$ cat config.mk
export PLATFORM = ihp-sg13g2
export DESIGN_NAME = alu_pipe_l7
export DESIGN_NICKNAME = d
export VERILOG_FILES = /design/src/rtl/alu_pipe_l7.sv
export SDC_FILE = /design/constraint.sdc
export NUM_CORES = 1
export LEC_CHECK = 0
export ABC_CLOCK_PERIOD_IN_PS = 3400
export BUFFER_PORTS_ARGS = -buffer_cell sg13g2_buf_2
export CAP_MARGIN = 20
export CORE_ASPECT_RATIO = 1.1
export CORE_MARGIN = 35
export CORE_UTILIZATION = 35
export DETAILED_ROUTE_END_ITERATION = 6
export HOLD_SLACK_MARGIN = 0.08
export MAX_ROUTING_LAYER = Metal4
export PLACE_DENSITY = 0.58
export SYNTH_ARGS = -nofsm -noshare
export SYNTH_HDL_FRONTEND = slang
export SYNTH_SLANG_ARGS = --single-unit
$ cat constraint.sdc
create_clock -name clk -period 3.4 [get_ports clk]
set_clock_uncertainty 0.15 [all_clocks]
set_input_delay 0.34 -clock clk [delete_from_list [all_inputs] [get_ports clk]]
set_output_delay 0.34 -clock clk [all_outputs]
set_load 0.01 [all_outputs]
$ cat src/rtl/alu_pipe_l7.sv
// RV32I register/immediate ALU execute unit with a configurable-depth
// valid/ready pipeline between decode and writeback; bubbles collapse.

package alu_pipe_l7_pkg;

    localparam int unsigned XLEN  = 32;
    localparam int unsigned UOP_W = 4;
    localparam int unsigned REG_W = 5;
    localparam int unsigned SHA_W = 5;

    typedef enum logic [UOP_W-1:0] {
        OP_ADD  = 4'd0,
        OP_SUB  = 4'd1,
        OP_AND  = 4'd2,
        OP_OR   = 4'd3,
        OP_XOR  = 4'd4,
        OP_SLT  = 4'd5,
        OP_SLTU = 4'd6,
        OP_SLL  = 4'd7,
        OP_SRL  = 4'd8,
        OP_SRA  = 4'd9,
        OP_LUI  = 4'd10
    } rv_uop_e;

endpackage

module alu_pipe_l7
    import alu_pipe_l7_pkg::*;
#(
    parameter int unsigned p_seq_num_bits = 5,
    parameter int unsigned p_num_stages   = 2
) (
    input  logic                      clk,
    input  logic                      rst,
    input  logic                      D_val,
    output logic                      D_rdy,
    input  logic [XLEN-1:0]           D_pc,
    input  logic [p_seq_num_bits-1:0] D_seq_num,
    input  logic [XLEN-1:0]           D_op1,
    input  logic [XLEN-1:0]           D_op2,
    input  logic [REG_W-1:0]          D_waddr,
    input  rv_uop_e                   D_uop,
    output logic                      W_val,
    input  logic                      W_rdy,
    output logic [XLEN-1:0]           W_pc,
    output logic [p_seq_num_bits-1:0] W_seq_num,
    output logic [REG_W-1:0]          W_waddr,
    output logic [XLEN-1:0]           W_wdata,
    output logic                      W_wen
);

    typedef struct packed {
        logic [XLEN-1:0]           pc;
        logic [p_seq_num_bits-1:0] seq_num;
        logic [REG_W-1:0]          waddr;
        logic [XLEN-1:0]           wdata;
        logic                      wen;
    } msg_t;

    logic [XLEN-1:0]         result_c;
    logic                    supported_c;
    logic [SHA_W-1:0]        shamt_c;
    msg_t                    in_msg_c;
    logic [p_num_stages-1:0] valid_c;
    logic [p_num_stages-1:0] load_c;
    msg_t                    stage_msg_c [p_num_stages];

    // Result is computed once at entry; later stages only carry it.
    always_comb begin
        result_c    = '0;
        supported_c = 1'b1;
        shamt_c     = D_op2[SHA_W-1:0];
        case (D_uop)
            OP_ADD:  result_c = D_op1 + D_op2;
            OP_SUB:  result_c = D_op1 - D_op2;
            OP_AND:  result_c = D_op1 & D_op2;
            OP_OR:   result_c = D_op1 | D_op2;
            OP_XOR:  result_c = D_op1 ^ D_op2;
            OP_SLT:  result_c = {{(XLEN-1){1'b0}}, ($signed(D_op1) < $signed(D_op2))};
            OP_SLTU: result_c = {{(XLEN-1){1'b0}}, (D_op1 < D_op2)};
            OP_SLL:  result_c = D_op1 << shamt_c;
            OP_SRL:  result_c = D_op1 >> shamt_c;
            OP_SRA:  result_c = $unsigned($signed(D_op1) >>> shamt_c);
            OP_LUI:  result_c = D_op2;
            default: supported_c = 1'b0;
        endcase
    end

    // Unsupported micro-ops still retire so the sequence number is not lost.
    always_comb begin
        in_msg_c.pc      = D_pc;
        in_msg_c.seq_num = D_seq_num;
        in_msg_c.waddr   = D_waddr;
        in_msg_c.wdata   = supported_c ? result_c : '0;
        in_msg_c.wen     = supported_c && (D_waddr != '0);
    end

    for (genvar k = 0; k < p_num_stages; k++) begin : g_stage
        logic valid_q;
        msg_t msg_q;
        logic up_val;
        msg_t up_msg;

        if (k == 0) begin : g_head
            assign up_val = D_val;
            assign up_msg = in_msg_c;
        end else begin : g_body
            assign up_val = valid_c[k-1];
            assign up_msg = stage_msg_c[k-1];
        end

        // Stage k may load when it or any stage downstream of it has room.
        assign load_c[k] = W_rdy | ~(&valid_c[p_num_stages-1:k]);

        always_ff @(posedge clk or negedge rst) begin
            if (!rst) begin
                valid_q <= 1'b0;
                msg_q   <= '0;
            end else if (load_c[k]) begin
                valid_q <= up_val;
                if (up_val) begin
                    msg_q <= up_msg;
                end
            end
        end

        assign valid_c[k]     = valid_q;
        assign stage_msg_c[k] = msg_q;
    end

    assign D_rdy     = load_c[0];
    assign W_val     = valid_c[p_num_stages-1];
    assign W_pc      = stage_msg_c[p_num_stages-1].pc;
    assign W_seq_num = stage_msg_c[p_num_stages-1].seq_num;
    assign W_waddr   = stage_msg_c[p_num_stages-1].waddr;
    assign W_wdata   = stage_msg_c[p_num_stages-1].wdata;
    assign W_wen     = stage_msg_c[p_num_stages-1].wen;

endmodule

==> out/results.ini, run 1 <==
[cells_and_area]
nNetsFinal=2189
antenna_cells=0
nFillCells=4315
drive_above_1_share=0.124
syn2layout_area_growth_pct=15.1

[timing]
fmax_mhz=349
drv_fanout=1
setup_viol=0
maxSlewViolCount=0
max_slew_margin=0.813
final-hold-violation-count=0
tightest_slew_ns=0.469
grt_setup_unrepaired=false
finalCritPeriodShare=0.844
finalSetupTns_ns=0
min_period_ns=2.87

[floorplan]
dieHeight_microns=346
die-area_sq_um=111000
core_sq_um=68100
die_w_microns=320
row_count=72
io_pins=191
n_tap_cell=0
start_util=0.355

[worst_setup_path]
cp-start-kind=input pin
reg2reg_slack_ns=1.16
worst_path_max_delay_cell=a221oi_1
cp_max_fo=6
cp.required_ns=3.48
critPathCaptureType=flop
crit_chain=buf_2 -> buf_1 -> a22oi_1 -> o21ai_1 -> a21oi_1 -> nor4_1 -> a221oi_1 -> or4_1 -> a22oi_1 -> nor4_2 -> a221oi_1 -> o21ai_1 -> a221oi_1 -> nor2_2 -> nor4_1 -> nor4_2 -> a22oi_1
cpPeakStageDelay_ns=0.34
crit_type=input pin to flop
critPathTopFamily=compound AO/OA/AOI/OAI gates
critPathBufInv=2
arrival_ns=2.95

[synthesis]
synth_cells=1802
synth.area.mux_share=0.150
yosys_warnings=1
synth_xor_xnor_area_share=0.0337
yosysTopAreaCell=dfrbpq_1
synth_comb_area_leader=compound AO/OA/AOI/OAI gates
syn_nets=1916
synthTopCellsByCount=o21ai_1 (232), nor2_1 (206), mux2_1 (194)
synth_cell_types=38
post_synth.cell_area_avg_sq_um=13.4
synth_seq_area_share=0.308
synthTopCellsByArea=dfrbpq_1 (31%), mux2_1 (15%), o21ai_1 (8.7%), nor2_1 (6.2%), a21oi_1 (5.1%)
post-synth-top-count-cell=o21ai_1
synth-simple-area-share=0.198
yosysTopAreaCellShare=0.308
synth_compound_area_frac=0.217
synth_top_flop_cell=dfrbpq_1
synth_seq_cells=152
syn_area_sq_um=24200

[clocking]
clk_pin_slew_worst_paths_ns=0.02
numCtsBuffers=49
cts-root-buf=buf_8
tritoncts=done
cts_buffer_depth=3
cts_sinks=152
htree_levels=5
clk_latency_ns=0.38
ctsResizeCount=0

[status]
status=finished with violations
violations=max-fanout violations

[place]
port-buffer-count=190
routabilityCongestion=0.708
hpwl_microns=61900

[hold_path]
hold_class=flop to flop

[power]
p_total_mw=6.46
power_density_nw_per_um2=232
internal_power_mw=4.89
p_switching_mw=1.57
p_sw_frac=0.243
pwr-share-seq=0.459
power_leakage_nw=2670
clockPowerShare=0.313
ir_drop_uv=3160
combPwrFrac=0.228

[route]
drtAntennaViolNets=0
firstDrtPassIters=5
drt_iter0_drc=1018
vias=14200
wl_per_cell_microns=35.7
viasPerCell=6.83
drc=0
routed_wl_microns=74300

[global_routing]
antenna_found_initial=0
grt_pass1_wl_microns=107000
grt_util_all_layers=0.117
gr-total-overflow=0
grt_pass1_vias=14200
grt_max_degree=17

[flow_run]
cap_viol_max_count=0

-- flip-flops by register name, summed over array words and instances (netlist names) --
signal and cells:
W_pc 32, W_waddr 5, W_wen 1, W_wdata 32, W_val 1, W_seq_num 5, g_stage.valid_q 1, g_stage.msg_q 75
-- what timing repair did --
item                                   CTS  global route
endpoints found under the hold margin   47             0
hold buffers                            46             0
setup buffers                            0             0
-- worst register-to-register path, stage delays in order, from the launching register on --
cell and delay [ns]:
dfrbpq_1 0.20, nand3b_1 0.16, nand2_1 0.17, buf_1 0.23
buf_1 0.22, buf_1 0.24, buf_1 0.25, buf_1 0.27
mux2_1 0.21
-- through the flow --
stage                     utilization  setup WS (ns)  area, sq um  hold WS, ns  instances
after floorplan                     -          0.631        24200        0.112       1802
after global placement          0.375          0.316        25500        0.123       1978
after detailed placement        0.375          0.249        25500        0.127       1978
after CTS                       0.409          0.630        27800        0.135       2081
after global routing            0.409          0.357        27800        0.129       2081
final                           0.409          0.532        27800        0.131       2081
-- cell families after synthesis --
kind of cell / count (synthesis)
compound gates: 519
xor+xnor: 56
buf+inv: 294
flops: 152
mux: 197
simple gates: 584
-- cells in the final DEF, fill, tap and decap left out, types with 57 or more instances in the layout --
master,Yosys,final
a21oi_1,136,136
a221oi_1,57,57
a22oi_1,62,62
buf_1,153,184
buf_2,26,192
dfrbpq_1,152,152
inv_1,89,97
mux2_1,194,194
nand2_1,169,169
nor2_1,206,206
o21ai_1,232,232
-- final timing paths --
path | startpoint | to | cells after the start
worst max-delay path | D_op1[7] | g_stage[0].msg_q[31] | 17
worst min-delay path | W_wdata[23] | W_wdata[23] | 2
worst max register to register | W_val | g_stage[0].msg_q[44] | 8
worst min register to register | W_wdata[23] | W_wdata[23] | 2
max in group asynchronous | rst | g_stage[0].msg_q[23] | 6
min in group asynchronous | rst | W_pc[29] | 2
-- area by class of cell --
class                   instances  area (sq um)  share of cell area
flip-flops and latches        152          7450               0.268
multi-input cells            1356         14500               0.520
clock inverters                 8          43.5             0.00157
inverters                      94           521              0.0187
repair buffers                422          3830               0.138
clock buffers                  49          1500              0.0541
-- power by group through the flow --
| stage | Combinational (mW) | Clock, mW | Sequential, mW |
|---|---|---|---|
| 5_1_grt | 1.61 | 2.12 | 2.99 |
| 2_1_floorplan | 0.852 | 0 | 2.99 |
| 3_5_place_dp | 1.42 | 0 | 2.98 |
| 4_1_cts | 1.47 | 2.04 | 2.97 |
| 6_report | 1.47 | 2.02 | 2.96 |
| 3_3_place_gp | 1.41 | 0 | 2.97 |
-- layer usage --
| layer | vias up | share of wire | global-route usage | wire length (microns) |
|---|---|---|---|---|
| Metal3 | 555 | 0.50 | 0.151 | 37300 |
| Metal2 | 6767 | 0.45 | 0.191 | 33300 |
| Metal4 | 0 | 0.049 | 0.00165 | 3670 |
| Metal5 | - | 0 | - | 0 |
| Metal1 | 6883 | - | - | - |
Power figures use the tool's default switching activity.
==> run 2, diff against run 1 <==
--- a/config.mk
+++ b/config.mk
@@ -5,7 +5,7 @@
 export SDC_FILE = /design/constraint.sdc
 export NUM_CORES = 1
 export LEC_CHECK = 0
-export ABC_CLOCK_PERIOD_IN_PS = 3400
+export ABC_CLOCK_PERIOD_IN_PS = 2800
 export BUFFER_PORTS_ARGS = -buffer_cell sg13g2_buf_2
 export CAP_MARGIN = 20
 export CORE_ASPECT_RATIO = 1.1
==> constraint.sdc (replaced) <==
create_clock -name clk -period 2.8 [get_ports clk]
set_clock_uncertainty 0.15 [all_clocks]
set_input_delay 0.28 -clock clk [delete_from_list [all_inputs] [get_ports clk]]
set_output_delay 0.28 -clock clk [all_outputs]
set_load 0.01 [all_outputs]
==> run 2 against run 1 <==
Net effect: the run still ends with max-fanout violations unresolved; non-clock buffer count up 97; routed wire length up 0.90%; critical endpoint unchanged; first-iteration DRC count up 2.7%; sequential power up 22%; combinational power up 25%; clock power up 22%; highest routed layer unchanged; global-route usage up 0.074 points; final cell count up 4.7%; worst hold slack better by 0.0019 ns.
==> out/results.ini, run 2 (synthesis gave the netlist of run 1 again) <==
[timing]
final-hold-violation-count=0
grt_setup_unrepaired=false
finalCritPeriodShare=0.908
fmax_mhz=393
drv_fanout=1
tightest_slew_ns=0.465
timing.hold.ws_ns=0.133
max_slew_margin=0.815
finalSetupTns_ns=0
min_period_ns=2.54
maxSlewViolCount=0
setup_viol=0

[global_routing]
grt_pass1_wl_microns=108000
gr-total-overflow=0
grt_util_all_layers=0.118
grt_max_degree=17
antenna_found_initial=0
grt_pass1_vias=14300

[worst_setup_path]
cp.required_ns=2.88
cp-start-kind=input pin
worst_path_max_delay_cell=or4_1
r2r_start=W_val
cpPeakStageDelay_ns=0.30
crit_type=input pin to flop
critPathCaptureType=flop
cp_common_cell=a221oi_1
arrival_ns=2.63
crit_chain=buf_2 -> a21o_1 -> a221oi_1 -> o21ai_1 -> a21o_1 -> a21oi_1 -> or4_1 -> a22oi_1 -> nor4_2 -> a221oi_1 -> o21ai_1 -> a221oi_1 -> buf_1 -> nor2_2 -> nor4_1 -> nor4_2 -> a22oi_1
cp_max_fo=3
crit_start=D_op1[0]

[route]
wl_per_cell_microns=34.4
drc=0
routed_wl_microns=75000
vias=14500
firstDrtPassIters=7
drtAntennaViolNets=0
drt_iter0_drc=1045
viasPerCell=6.65

[floorplan]
die_w_microns=320
n_tap_cell=0
dieHeight_microns=346
die-area_sq_um=111000
core_sq_um=68100
row_count=72
io_pins=191
start_util=0.355

[status]
status=finished with violations
violations=max-fanout violations

[clocking]
tritoncts=done
htree_levels=5
cts_buffer_depth=3
postCtsSetupBuffers=0
ctsResizeCount=0
clk_pin_slew_worst_paths_ns=0.02
clk_latency_ns=0.37
numCtsBuffers=49
cts_sinks=152
cts-root-buf=buf_8

[place]
place_inst=2075
hpwl_microns=62300
routabilityCongestion=0.708
port-buffer-count=190

[power]
p_total_mw=7.91
power_leakage_nw=2630
ir_drop_uv=3860
power_density_nw_per_um2=277

[cells_and_area]
final_cell_mix=buf_1 (268), o21ai_1 (232), nor2_1 (206), buf_2 (201), mux2_1 (194)
nNetsFinal=2286
drive_above_1_share=0.125
layout_commonest_cell=buf_1
largest_reg_flops=75
layoutNonFillerInstCount=2178
antenna_cells=0
syn2layout_area_growth_pct=18.3
largest_register=g_stage.msg_q

[hold_path]
hold_class=flop to flop
worstHoldStart=W_wdata[23]

[flow_run]
cap_viol_max_count=0

## run 2: cell count changes in the layout (fill, tap and decap cells not counted)
cell | before | now
buf_2 | 192 | 201
buf_4 | 0 | 3
buf_1 | 184 | 268
buf_8 | 33 | 34
## run 2: worst paths after layout
check	end	slack (ns)	cells after the start
min in group asynchronous	g_stage[0].msg_q[73]	0.17	2
max in group asynchronous	W_wdata[19]	1.73	4
setup reg to reg	g_stage[0].msg_q[29]	0.74	10
hold / removal	W_wdata[23]	0.13	2
hold reg to reg	W_wdata[23]	0.13	2
setup / recovery	g_stage[0].msg_q[31]	0.26	17
## run 2: layout make-up
cell class                 instances  area, sq um
fill                            4303        39500
multi-input combinational       1356        14500
sequential                       152         7450
timing repair buffer             519         4590
clock buffer                      49         1500
inverter                          94          521
clock inverter                     8         43.5
## run 2: timing repair
action | 4_1_cts | 5_1_grt
hold endpoints to repair | 45 | 0
endpoints found under the setup margin | 0 | 0
hold buffers | 46 | 0
## run 2: metal layers
layer	wire [microns]	up-vias	GRT usage	part of all wire
Metal3	37100	586	0.150	0.49
Metal1	-	7104	-	-
Metal5	0	-	-	0
Metal2	33600	6796	0.191	0.45
Metal4	4210	0	0.00449	0.056
## run 2: power by group
group / internal (mW) / switching, mW / total, mW
logic: 0.805 / 1.04 / 1.84
clock network: 1.70 / 0.758 / 2.46
registers: 3.46 / 0.143 / 3.60
total: 5.97 / 1.94 / 7.91
## run 2: stage by stage
stage,worst slack (ns),utilization,instance area [sq um]
2_1_floorplan,0.0910,-,24200
3_3_place_gp,-0.0538,0.386,26300
3_5_place_dp,-0.114,0.386,26300
4_1_cts,0.257,0.420,28600
5_1_grt,0.0774,0.420,28600
6_report,0.256,0.420,28600
## run 2: critical path, delay by kind of cell
kind            cells  cell delay (ns)
compound gates     10             1.44
buf+inv             2             0.20
simple gates        5             0.69
